## src/rtl/cg_count_cmp.sv

```systemverilog
// Compare/event stage for cg_counter: match pulse, sticky irq, fire count and
// preset/stop feedback. Define CG_COUNT_CMP_GE_EN to hit on i_count >= r_cmp.
module cg_count_cmp #(
  parameter int DATA_WIDTH = 32
) (
  input  logic                  i_clk,
  input  logic                  i_rst,
  input  logic [DATA_WIDTH-1:0] i_count,
  input  logic                  i_cfg_we,
  input  logic [DATA_WIDTH-1:0] i_cfg_cmp,
  input  logic                  i_cfg_mode,
  input  logic                  i_arm,
  input  logic                  i_disarm,
  input  logic                  i_irq_ack,
  output logic                  o_prst,
  output logic                  o_stop,
  output logic                  o_match,
  output logic                  o_irq,
  output logic [7:0]            o_fire_cnt,
  output logic [1:0]            o_state
);

  typedef enum logic [1:0] {
    ST_IDLE   = 2'd0,
    ST_ARMED  = 2'd1,
    ST_RELOAD = 2'd2,
    ST_DONE   = 2'd3
  } state_t;

  state_t                r_state;
  logic [DATA_WIDTH-1:0] r_cmp;
  logic                  r_mode;
  logic                  r_match;
  logic                  r_irq;
  logic [7:0]            r_fire_cnt;
  logic                  w_hit;
  logic                  w_fire;

`ifdef CG_COUNT_CMP_GE_EN
  assign w_hit = (i_count >= r_cmp);
`else
  assign w_hit = (i_count == r_cmp);
`endif

  // Disarm suppresses a coincident hit entirely: no match, irq or count.
  assign w_fire = (r_state == ST_ARMED) && w_hit && !i_disarm;

  always_ff @(posedge i_clk) begin
    if (i_rst) begin
      r_state    <= ST_IDLE;
      r_cmp      <= '0;
      r_mode     <= 1'b0;
      r_match    <= 1'b0;
      r_irq      <= 1'b0;
      r_fire_cnt <= 8'd0;
    end else begin
      r_match <= w_fire;
      if (i_cfg_we && r_state == ST_IDLE) begin
        r_cmp  <= i_cfg_cmp;
        r_mode <= i_cfg_mode;
      end
      if (w_fire)
        r_irq <= 1'b1;
      else if (i_irq_ack)
        r_irq <= 1'b0;
      if (w_fire && r_fire_cnt != 8'hFF)
        r_fire_cnt <= r_fire_cnt + 8'd1;
      case (r_state)
        ST_IDLE, ST_DONE: begin
          if (!i_disarm && i_arm) begin
            r_state    <= ST_ARMED;
            r_fire_cnt <= 8'd0;
          end else if (i_disarm) begin
            r_state <= ST_IDLE;
          end
        end
        ST_ARMED: begin
          if (i_disarm)
            r_state <= ST_IDLE;
          else if (w_hit)
            r_state <= r_mode ? ST_RELOAD : ST_DONE;
        end
        ST_RELOAD: r_state <= i_disarm ? ST_IDLE : ST_ARMED;
        default:   r_state <= ST_IDLE;
      endcase
    end
  end

  assign o_prst     = (r_state == ST_RELOAD);
  assign o_stop     = (r_state == ST_IDLE) || (r_state == ST_DONE);
  assign o_match    = r_match;
  assign o_irq      = r_irq;
  assign o_fire_cnt = r_fire_cnt;
  assign o_state    = r_state;

endmodule

```

## config.mk

```make
export PLATFORM = ihp-sg13g2
export DESIGN_NAME = cg_count_cmp
export DESIGN_NICKNAME = d
export VERILOG_FILES = /design/src/rtl/cg_count_cmp.sv
export SDC_FILE = /design/constraint.sdc
export NUM_CORES = 1
export LEC_CHECK = 0
export BUFFER_PORTS_ARGS = -buffer_cell sg13g2_buf_2
export CORE_ASPECT_RATIO = 1.25
export CORE_MARGIN = 18
export CORE_UTILIZATION = 35
export DETAILED_ROUTE_END_ITERATION = 16
export SETUP_SLACK_MARGIN = 0.2
export SLEW_MARGIN = 10
export SYNTH_ARGS = -nofsm -noshare
export SYNTH_HDL_FRONTEND = slang
export SYNTH_SLANG_ARGS = --single-unit
```

## constraint.sdc

```tcl
create_clock -name i_clk -period 1.5 [get_ports i_clk]
set_input_delay 0.15 -clock i_clk [delete_from_list [all_inputs] [get_ports i_clk]]
set_output_delay 0.15 -clock i_clk [all_outputs]
set_load 0.005 [all_outputs]
```

======== Word-level counts from Yosys, hierarchy flattened ========
Index checks and enable logic that the tools add are counted.
storage, ports and cells
  bits in registers ....................... 45
  input bits .............................. 71
  logic and storage cells ................. 37
cells by class
  add/sub/neg operators ................... 1
  eq/ne operators ......................... 7
  mux-type cells .......................... 12
  reduce and logical (&&, ||, !) cells .... 11
operator list
  operator                                              count
  equality test 32 bit                                  1
  two-way mux 8 bit                                     3
  adder 8 x 1 -> 8 bit (second input constant)          1
  two-way mux 2 bit                                     4
  != test 8 bit (second input constant)                 1
  != test 3 bit (second input constant)                 2
  case mux 2 bit (3 select lines)                       1
  logical AND 1 bit                                     5
  equality test 2 bit (second input constant)           2
  two-way mux 1 bit                                     4
  equality test 2 x 1 -> 1 bit (second input constant)  1
  zero test 2 bit                                       1
  AND reduction 2 bit                                   1
  nonzero test 2 bit                                    1
  OR reduction 2 bit                                    1
  zero test 1 bit                                       1
  logical OR 1 bit                                      1

======== Depth between registers and ports, before layout ========
Gate-level depths: netlist (run 1).
  word-level depth ........................ 7
  mapped depth ............................ 7
  depth with buffers taken out ............ 6

======== Worst setup path before layout (run 1) ========
Ideal clock, no wire load.
  kind .................................... reg2reg
  start point ............................. register r_cmp[29]
  end point ............................... register r_fire_cnt[4], in the netlist o_fire_cnt[4]
  arrival ................................. 1.146 ns
  required time ........................... 1.382 ns
  path slack .............................. 0.237 ns
  stages on the path, launching flop included .. 8
  period minus slack after synthesis ...... 1.263 ns
  path through ............................ dfrbpq_1 > xnor2_1 > nand4_1 > nor4_2 > and4_1 > buf_8 > nand4_1 > mux2_1
on the way
  cells in the longest elaborated chain, start to end .. 7
RTL lines
  element                             RTL line  text
  from (decl)                         31        logic [DATA_WIDTH-1:0] r_cmp;
  from (signal assigned)              59        r_cmp <= i_cfg_cmp;
  equality test 32 bit (*)            42        assign w_hit = (i_count == r_cmp);
  logical AND 1 bit (*) (2 in a row)  46        assign w_fire = (r_state == ST_ARMED) && w_hit && !i_disarm;
  logical AND 1 bit (*)               66        if (w_fire && r_fire_cnt != 8'hFF)
  two-way mux 8 bit (*)               66
  two-way mux 8 bit                   70        if (!i_disarm && i_arm) begin
  two-way mux 8 bit (*)               68        case (r_state)
  to (signal assigned)                67        r_fire_cnt <= r_fire_cnt + 8'd1;
  to (decl)                           35        logic [7:0] r_fire_cnt;
Mark *: on every way between the ends. The rest lies on a longest branch, timed or not.
A chain may end at the register's enable or synchronous reset.

======== Worst setup path in the final report (run 1) ========
  start point ............................. register r_cmp[24]
  end point ............................... register r_fire_cnt[5], in the netlist o_fire_cnt[5]
Same word-level chain as after synthesis.

==> key figures, run 1 <==
Routing
  – Initial drt markers: 92
  – Final wirelength: between 9 and 10 mm
  – DRC Markers: 0
  – Via/cell ratio: 4.92
  – DRT antenna net count: 0
  – Drt pass-1 iters: 4
  – Wire per inst: between 20 and 25 µm
  – Via Count: about 2000

Job
  – Maxcap violations: 0

Power
  – Static Leakage: 0.414 µW
  – Seq pwr share: 0.701
  – Clock share of power: 0.207
  – Power Dens Cells: 434 nW/µm²
  – Psw: about 410 µW
  – P_int: about 2000 µW
  – Net Sw Frac: 0.168
  – Gate power share: 0.092
  – Worst vdd ir: around 5400 µV

Global routing
  – GR Util Metal4: 0
  – Largest net degree at the start of global routing: 9
  – Global-route wire length before repair: 13.9 mm
  – Total track usage: 0.0597
  – Gr busiest metal: Metal2
  – Vias in the first global route: 2120
  – GR Util Metal3: 0.0861
  – Grt total ovfl: 0
  – GR Util Metal2: 0.160
  – Initial antenna violation count: 0

Logic synthesis
  – Syn Std Cell Area: 4260 µm²
  – Sequential area share after synthesis: 0.517
  – Ys flop type: dfrbpq_1
  – Mapped Cells: about 260
  – Yosys Warn Count: 1
  – Netlist cell types: 26
  – Post-Syn Area per Cell: 16.6 µm²
  – Flops & latches, synth: 45

STA
  – Tmin final: between 1 and 1.5 ns
  – Setup_tns: 0 ns
  – Max-slew headroom: 0.890
  – Final Hold Fails: 0
  – Slew Viols, Final: 0
  – RSZ-0062 raised after global routing: yes
  – Final setup viols: 0
  – Final Skew: between 0.003 and 0.004 ns
  – Worst Tran Pin Value: 0.275 ns
  – Tcrit/Tclk final: 0.893
  – Achievable frequency: 0.747 GHz
  – Max-fanout violation count: 0

Final layout
  – Final instance area: about 5600 µm²
  – Antenna fix cells: 0
  – Nets: around 480
  – Area growth syn-to-layout: 30.9%
  – Layout cell share with drive strength beyond 1: 0.260
  – Number of fill cells in the layout: 747
  – Most frequent cells in the layout: 86 x buf_2, 69 x nand2_1, 45 x tiehi, 41 x dfrbpq_1, 38 x a21oi_1
  – Commonest non-fill, non-tap cell in the layout: buf_2

Floorplan
  – Vert. Die Dim: between 150 and 200 µm
  – Top Ports: 85
  – Total die area: 21500 µm²
  – Starting Density: 0.358
  – Chip width: about 130 µm
  – Tap cells: 0
  – Core area: 11900 µm²
  – # rows: 32

CTS
  – Clock Tree Buf Depth: 2
  – Hold_buf cts: 0
  – CTS root buf: buf_4
  – TritonCTS Buffers: 9
  – CTS clk-pin slew, worst paths: approximately 0.050 ns
  – CTS tree: built
  – Clock Latency Late Sink: between 0.2 and 0.25 ns
  – CTS sink count: 45
  – H-tree depth: 3

Worst setup path
  – Worst EP arrival: ~1.5 ns
  – Setup crit start kind: flip-flop
  – Worst Path Max Fanout: 2
  – Crit end category: flip-flop
  – CP max stage delay: about 0.2 ns
  – Crit path kind: flip-flop to flip-flop
  – Critical-path top delay cell: nor4_2
  – CP Cell Sequence: xnor2_1 > nand4_1 > nor4_2 > buf_1 > nand4_1 > nor3_2 > mux2_1
  – Worst EP required: about 1.6 ns
  – Crit path top cell by count: nand4_1

Place
  – HPWL after detailed placement: around 7.6 mm
  – Placed instance area: around 5400 µm²
  – Port buffer count: 84
  – Final GP Congestion: roughly 0.54

Run status
  – Outcome: finished clean

Min path
  – Min-delay worst type: input port to flip-flop
## sequential cells by signal (all words and copies together), names as in the netlist
name	cells
r_cmp	32
o_match	1
o_irq	1
o_state	2
r_mode	1
o_fire_cnt	8
## critical path: cells and delay by family (launching register included)
| family | cells | cell delay [ns] |
|---|---|---|
| AND/OR/NAND/NOR | 4 | 0.64 |
| flip-flops | 1 | 0.19 |
| multiplexers | 1 | 0.18 |
| buffers and inverters | 1 | 0.11 |
| XOR/XNOR | 1 | 0.10 |
## power groups by stage
| stage | Sequential [µW] | Combinational, µW | Clock (µW) |
|---|---|---|---|
| final | 1700 | 222 | 501 |
| after global routing | 1700 | 252 | 570 |
| after CTS | 1700 | 223 | 521 |
| after detailed placement | 1720 | 221 | 0 |
| after global placement | 1720 | 217 | 0 |
| after floorplan | 1710 | 120 | 0 |
## kinds of logic (layout without fill, tap and decap cells)
logic type | after synthesis | after routing | share of synthesized area
buf+inv | 17 | 124 | 0.0307
simple gates | 113 | 113 | 0.225
other cells | 1 | 45 | 0.00170
compound gates | 44 | 44 | 0.0962
xor+xnor | 33 | 33 | 0.112
flops | 45 | 45 | 0.517
mux | 4 | 4 | 0.0170
## per-layer routing
layer / routed length (µm) / vias up
Metal5: 0 / -
Metal4: 18 / 0
Metal3: 3660 / 8
Metal2: 5420 / 845
Metal1: - / 1154
## repair_timing
action | 4_1_cts | 5_1_grt
gates resized for setup | 6 | 2
setup buffers | 3 | 1
pin swaps | 12 | 3
endpoints found under the setup margin | 10 | 26
## Yosys cell counts (3+ instances only)
cell,n,area (µm²)
nor2_1,10,72.6
mux2_1,4,72.6
inv_1,5,27.2
nand3_1,5,45.4
dfrbpq_1,45,2200
buf_1,11,79.8
xnor2_1,29,421
xor2_1,4,58.1
and4_1,3,43.5
a21oi_1,38,345
and2_1,5,45.4
nand4_1,11,120
o21ai_1,3,27.2
nand2_1,69,501
## worst paths after layout
| path | endpoint | slack (ns) | startpoint | cells past startpoint |
|---|---|---|---|---|
| worst max-delay path | o_fire_cnt[5] | 0.16 | r_cmp[24] | 7 |
| worst min register to register | o_state[0] | 0.30 | r_mode | 1 |
| worst min-delay path | r_cmp[13] | 0.08 | i_cfg_cmp[13] | 3 |
| worst max register to register | o_fire_cnt[5] | 0.16 | r_cmp[24] | 7 |
## metrics by stage
stage / worst slack [ns] / total power, µW / hold slack [ns] / utilization / cells
2_1_floorplan: 0.237 / 1830 / 0.256 / - / 301
3_3_place_gp: 0.0753 / 1930 / 0.284 / 0.452 / 392
3_5_place_dp: 0.0408 / 1940 / 0.279 / 0.452 / 392
4_1_cts: 0.155 / 2440 / 0.0749 / 0.468 / 407
5_1_grt: 0.0465 / 2520 / 0.0598 / 0.469 / 408
6_report: 0.161 / 2420 / 0.0805 / 0.469 / 408
## cell type report
type,count,area [µm²],area share
Timing Repair Buffer,107,940,0.168
Clock inverter,3,16.3,0.00293
Tie cell,45,327,0.0585
Inverter,5,27.2,0.00488
Clock buffer,9,131,0.0234
Sequential cell,45,2210,0.396
Multi-Input combinational cell,194,1930,0.346
No activity file was read; power rests on OpenSTA's default activity.
==> run 2, diff against run 1 <==
RECOVER_POWER = 100   (was default)
==> run 2 against run 1 <==
Against the previous run:
- clock skew barely moved
- hold slack gained 0.00056 ns
- combinational power hardly changed
- critical endpoint is now o_fire_cnt[6]
- critical path depth decreased by 1
==> key figures, run 2 (same netlist as run 1, synthesis figures left out) <==
Run status
  – Outcome: finished clean

Worst setup path
  – Worst EP required: roughly 1.6 ns
  – CP Cell Sequence: xnor2_1 > nand4_1 > nor4_2 > and4_1 > nand3_1 > mux2_1
  – Setup crit start kind: flip-flop
  – Critical-path top delay cell: and4_1
  – Crit path kind: flip-flop to flip-flop
  – Worst Path Max Fanout: 7
  – Worst EP arrival: about 1.5 ns
  – CP max stage delay: between 0.2 and 0.3 ns
  – Crit end category: flip-flop

Routing
  – WL Metal2: between 5 and 6 mm
  – Initial drt markers: 93
  – Via/cell ratio: 4.96
  – DRT antenna net count: 0
  – Drt pass-1 iters: 4
  – Final wirelength: 9.03 mm
  – Wire length on Metal4: 28 µm
  – Wire per inst: around 22 µm
  – DRC Markers: 0
  – Via Count: ~2000
  – Metal3 wire length: 3.66 mm

Global routing
  – Initial antenna violation count: 0
  – Total track usage: 0.0597
  – Global-route wire length before repair: roughly 14 mm
  – Largest net degree at the start of global routing: 9
  – Grt total ovfl: 0
  – Vias in the first global route: 2120

Place
  – Port buffer count: 84
  – HPWL after detailed placement: ~7.6 mm
  – Final GP Congestion: roughly 0.54
  – Placed instance area: approximately 5400 µm²

Job
  – Maxcap violations: 0

CTS
  – H-tree depth: 3
  – CTS clk-pin slew, worst paths: around 0.05 ns
  – Clock Tree Buf Depth: 2
  – CTS tree: built
  – Clock Latency Late Sink: between 0.2 and 0.25 ns
  – CTS root buf: buf_4
  – CTS sink count: 45
  – TritonCTS Buffers: 9

Floorplan
  – Starting Density: 0.358
  – Core area: 11900 µm²
  – # rows: 32
  – Vert. Die Dim: 159 µm
  – Top Ports: 85
  – Total die area: 21500 µm²
  – Tap cells: 0
  – Chip width: 135 µm

Final layout
  – Final instance area: between 5000 and 6000 µm²
  – Biggest register: r_cmp
  – Number of fill cells in the layout: around 760
  – Max FFs per register: 32
  – Area growth syn-to-layout: 30.1%
  – Antenna fix cells: 0
  – Post-layout util: 0.466
  – Commonest non-fill, non-tap cell in the layout: buf_2
  – Most frequent cells in the layout: 71 x buf_2, 69 x nand2_1, 45 x tiehi, 41 x dfrbpq_1, 38 x a21oi_1
  – Layout cell share with drive strength beyond 1: 0.218
  – Nets: approximately 480

Power
  – Static Leakage: about 0.41 µW
  – Worst vdd ir: 5430 µV
  – Power Dens Cells: 436 nW/µm²

STA
  – Hold Slack: 0.0810 ns
  – Tmin final: ~1.4 ns
  – Achievable frequency: 0.737 GHz
  – Final Skew: 0.00362 ns
  – Final setup viols: 0
  – Setup_tns: 0 ns
  – Tcrit/Tclk final: 0.904
  – Final Hold Fails: 0
  – Max-slew headroom: 0.890
  – RSZ-0062 raised after global routing: yes
  – Worst Tran Pin Value: 0.275 ns
  – Max-fanout violation count: 0
  – Slew Viols, Final: 0

Min path
  – Min-delay worst type: input port to flip-flop
[run 2: changes by cell type in the layout (fill, tap and decap cells not counted)]
cell    change
and4_2      -1
and4_1      +1
buf_4       -1
buf_2      -15
buf_1      +16
[run 2: final cells by class]
type                    count  area (µm²)  share of cell area
multi-input cells         194        1930               0.348
inverters                   5        27.2             0.00491
repair buffers            107         905               0.163
clock buffers               9         131              0.0236
flip-flops and latches     45        2210               0.399
clock inverters             3        16.3             0.00295
tie cells                  45         327              0.0589
[run 2: worst max-delay path, delay by kind of cell, from the launching register on]
| kind | cells | cell delay [ns] |
|---|---|---|
| xor gates and xnor gates | 1 | 0.10 |
| DFF | 1 | 0.20 |
| and+or+nand+nor | 4 | 0.79 |
| muxes | 1 | 0.16 |
[run 2: per-layer routing]
layer	GRT usage	vias up	share of wire
Metal1	-	1152	-
Metal2	0.160	860	0.59
Metal3	0.0861	10	0.41
Metal4	0	0	0.0031
Metal5	0	-	0
[run 2: power breakdown]
part	switching [µW]	internal, µW	total (µW)
clock	271	227	498
sequential	20.4	1680	1700
combinational	112	107	220
[run 2: final timing paths]
path	cells after the start	end	start	slack, ns
hold reg to reg	1	o_state[0]	r_mode	0.30
setup reg to reg	6	o_fire_cnt[6]	r_cmp[30]	0.14
setup / recovery	6	o_fire_cnt[6]	r_cmp[30]	0.14
hold / removal	3	r_cmp[13]	i_cfg_cmp[13]	0.08
[run 2: through the flow]
stage | std cells | worst slack (ns) | power, µW
finish | 408 | 0.144 | 2420
global route | 408 | 0.0281 | 2520
CTS | 407 | 0.155 | 2440
detailed placement | 392 | 0.0408 | 1940
global placement | 392 | 0.0753 | 1930
floorplan | 301 | 0.237 | 1830
[run 2: what timing repair did]
action / in CTS / in global routing
setup buffers: 3 / 1
setup endpoints to repair: 10 / 26
pin swaps: 12 / 3
endpoints found under the hold margin: 0 / 0
resized for setup: 6 / 2
hold buffers: 0 / 0
==> run 3, diff against run 2 <==
CELL_PAD_IN_SITES_DETAIL_PLACEMENT = 0   (was default)
CELL_PAD_IN_SITES_GLOBAL_PLACEMENT = 1   (was default)
PLACE_DENSITY_LB_ADDON = 0.1   (was default)
clock period = 1.4 ns   (was 1.5 ns; I/O delays follow)
==> run 3 against run 2 <==
Against the previous run:
- cell area grew 0.75%
- clock power up 7.4%
- routed wire length rose by 2.8%
- non-clock buffer count grew 1
- sequential power grew 7%
- flip-flop and latch count is the same
- first-iteration DRC count decreased by 14%
- count of clock-buffer cells in the layout stayed put
- setup slack worse by 0.10 ns
- die area unchanged
- core utilization rose by 0.35 points
- register-to-register slack got worse by 0.10 ns
- highest routed layer unchanged
==> key figures, run 3 (same netlist as run 1, synthesis figures left out) <==
STA
  – Worst Tran Pin Value: between 0.2 and 0.3 ns
  – Final setup viols: 0
  – Final Skew: ~0.0038 ns
  – Tcrit/Tclk final: 0.972
  – Max-slew headroom: 0.883
  – Max-fanout violation count: 0
  – Hold Slack: 0.0753 ns
  – Tmin final: around 1.4 ns
  – RSZ-0062 raised after global routing: yes
  – Achievable frequency: around 0.74 GHz
  – Slew Viols, Final: 0
  – Worst setup margin: ~0.040 ns
  – Final Hold Fails: 0

Power
  – Psw: ~430 µW
  – Worst vdd ir: around 3100 µV
  – Gate power share: 0.090
  – Net Sw Frac: 0.167
  – Static Leakage: 0.409 µW
  – Seq pwr share: 0.703
  – P_int: about 2200 µW
  – Clock share of power: 0.206
  – Power Dens Cells: between 400 and 500 nW/µm²

Place
  – Port buffer count: 84
  – HPWL after detailed placement: 7.64 mm
  – Final GP Congestion: ~0.49
  – Pre-CTS setup slack: -0.0472 ns

Min path
  – Hold Startpoint: i_cfg_cmp[29]
  – Hold Path End: r_cmp[29]
  – Hold depth: 3
  – Min-delay worst type: input port to flip-flop

Worst setup path
  – Worst EP required: roughly 1.5 ns
  – Crit end category: flip-flop
  – Reg-to-Reg Start: r_cmp[29]
  – Setup crit start kind: flip-flop
  – R2R setup slack: 0.04 ns
  – RR Endpoint: o_fire_cnt[5]
  – Worst EP arrival: ~1.5 ns
  – Crit path kind: flip-flop to flip-flop
  – R2R cell count: 8
  – Worst Path Max Fanout: 2

Global routing
  – Vias in the first global route: around 2200
  – Total track usage: 0.0614
  – Initial antenna violation count: 0
  – Largest net degree at the start of global routing: 9
  – Grt total ovfl: 0
  – Global-route wire length before repair: ~14 mm

Routing
  – Drt pass-1 iters: 4
  – Via Count: ~2000
  – Via/cell ratio: 4.88
  – DRT antenna net count: 0
  – DRC Markers: 0
  – Initial drt markers: 80
  – Wire per inst: around 23 µm
  – Final wirelength: around 9.3 mm

Final layout
  – Antenna fix cells: 0
  – Most frequent cells in the layout: 74 x buf_2, 69 x nand2_1, 45 x tiehi, 39 x dfrbpq_1, 38 x a21oi_1
  – Area growth syn-to-layout: 31.1%
  – Biggest register: r_cmp
  – Number of fill cells in the layout: between 700 and 800
  – Commonest non-fill, non-tap cell in the layout: buf_2
  – Max FFs per register: 32
  – Nets: around 480
  – Post-layout util: 0.469
  – Layout cell share with drive strength beyond 1: 0.237

Floorplan
  – Vert. Die Dim: around 160 µm
  – Core area: roughly 12000 µm²
  – Total die area: between 20000 and 25000 µm²
  – Top Ports: 85
  – # rows: 32
  – Chip width: 135 µm
  – Starting Density: 0.358
  – Tap cells: 0

CTS
  – CTS clk-pin slew, worst paths: 0.05 ns
  – CTS tree: built
  – TritonCTS Buffers: 9
  – Hold_buf cts: 0
  – H-tree depth: 3
  – Clock Latency Late Sink: 0.23 ns
  – Clock Tree Buf Depth: 2
  – CTS root buf: buf_4
  – CTS sink count: 45

Job
  – Maxcap violations: 0

Run status
  – Outcome: finished clean
-- run 3: layout make-up --
| cell class | instances | area, µm² | share of cell area |
|---|---|---|---|
| inverter | 5 | 27.2 | 0.00487 |
| clock inverter | 3 | 16.3 | 0.00292 |
| sequential | 45 | 2220 | 0.397 |
| timing repair buffer | 108 | 934 | 0.167 |
| tie | 45 | 327 | 0.0585 |
| clock buffer | 9 | 131 | 0.0234 |
| multi-input combinational | 194 | 1940 | 0.347 |
-- run 3: routing by layer --
metal | part of all wire | global-route usage | routed length (µm) | up-vias
Metal1 | - | - | - | 1155
Metal2 | 0.61 | 0.165 | 5640 | 823
Metal3 | 0.38 | 0.0881 | 3570 | 16
Metal4 | 0.0083 | 0.000848 | 77 | 0
Metal5 | 0 | 0 | 0 | -
-- run 3: power groups by stage --
stage	registers, µW	clock network, µW	logic (µW)
global route	1820	616	266
CTS	1820	564	242
floorplan	1840	0	128
finish	1820	535	234
detailed placement	1840	0	240
global placement	1840	0	238
-- run 3: stage by stage --
step / setup TNS (ns) / std cells / instance area [µm²] / total power [µW]
after global placement: -0.0379 / 394 / 5420 / 2080
after floorplan: 0 / 301 / 4580 / 1960
after detailed placement: -0.179 / 394 / 5420 / 2080
after CTS: 0 / 409 / 5620 / 2620
final: 0 / 409 / 5590 / 2590
after global routing: -0.719 / 409 / 5590 / 2700
-- run 3: critical path, cell delays in order (launching register included) --
cell and delay (ns):
dfrbpq_2 0.19, xnor2_1 0.09, nand4_1 0.12, buf_2 0.10, nor4_2 0.17, buf_1 0.12
nand4_1 0.16, nor3_2 0.12, mux2_1 0.18
-- run 3: worst max-delay path by stage --
stage / from / to / slack (ns) / cells after the start
final: r_cmp[29] / o_fire_cnt[5] / 0.04 / 8
after floorplan: r_cmp[3] / o_fire_cnt[6] / 0.18 / 7
after global routing: r_cmp[6] / o_fire_cnt[2] / -0.09 / 7
after CTS: r_cmp[15] / o_fire_cnt[5] / 0.01 / 7
after global placement: i_count[15] / o_fire_cnt[2] / -0.01 / 8
after detailed placement: i_count[15] / o_fire_cnt[6] / -0.05 / 7
-- run 3: what timing repair did --
| action | in CTS | in global routing |
|---|---|---|
| resized for setup | 6 | 8 |
| gates cloned | 0 | 0 |
| setup buffers | 3 | 0 |
| pin swaps | 8 | 11 |
| endpoints found under the setup margin | 12 | 30 |
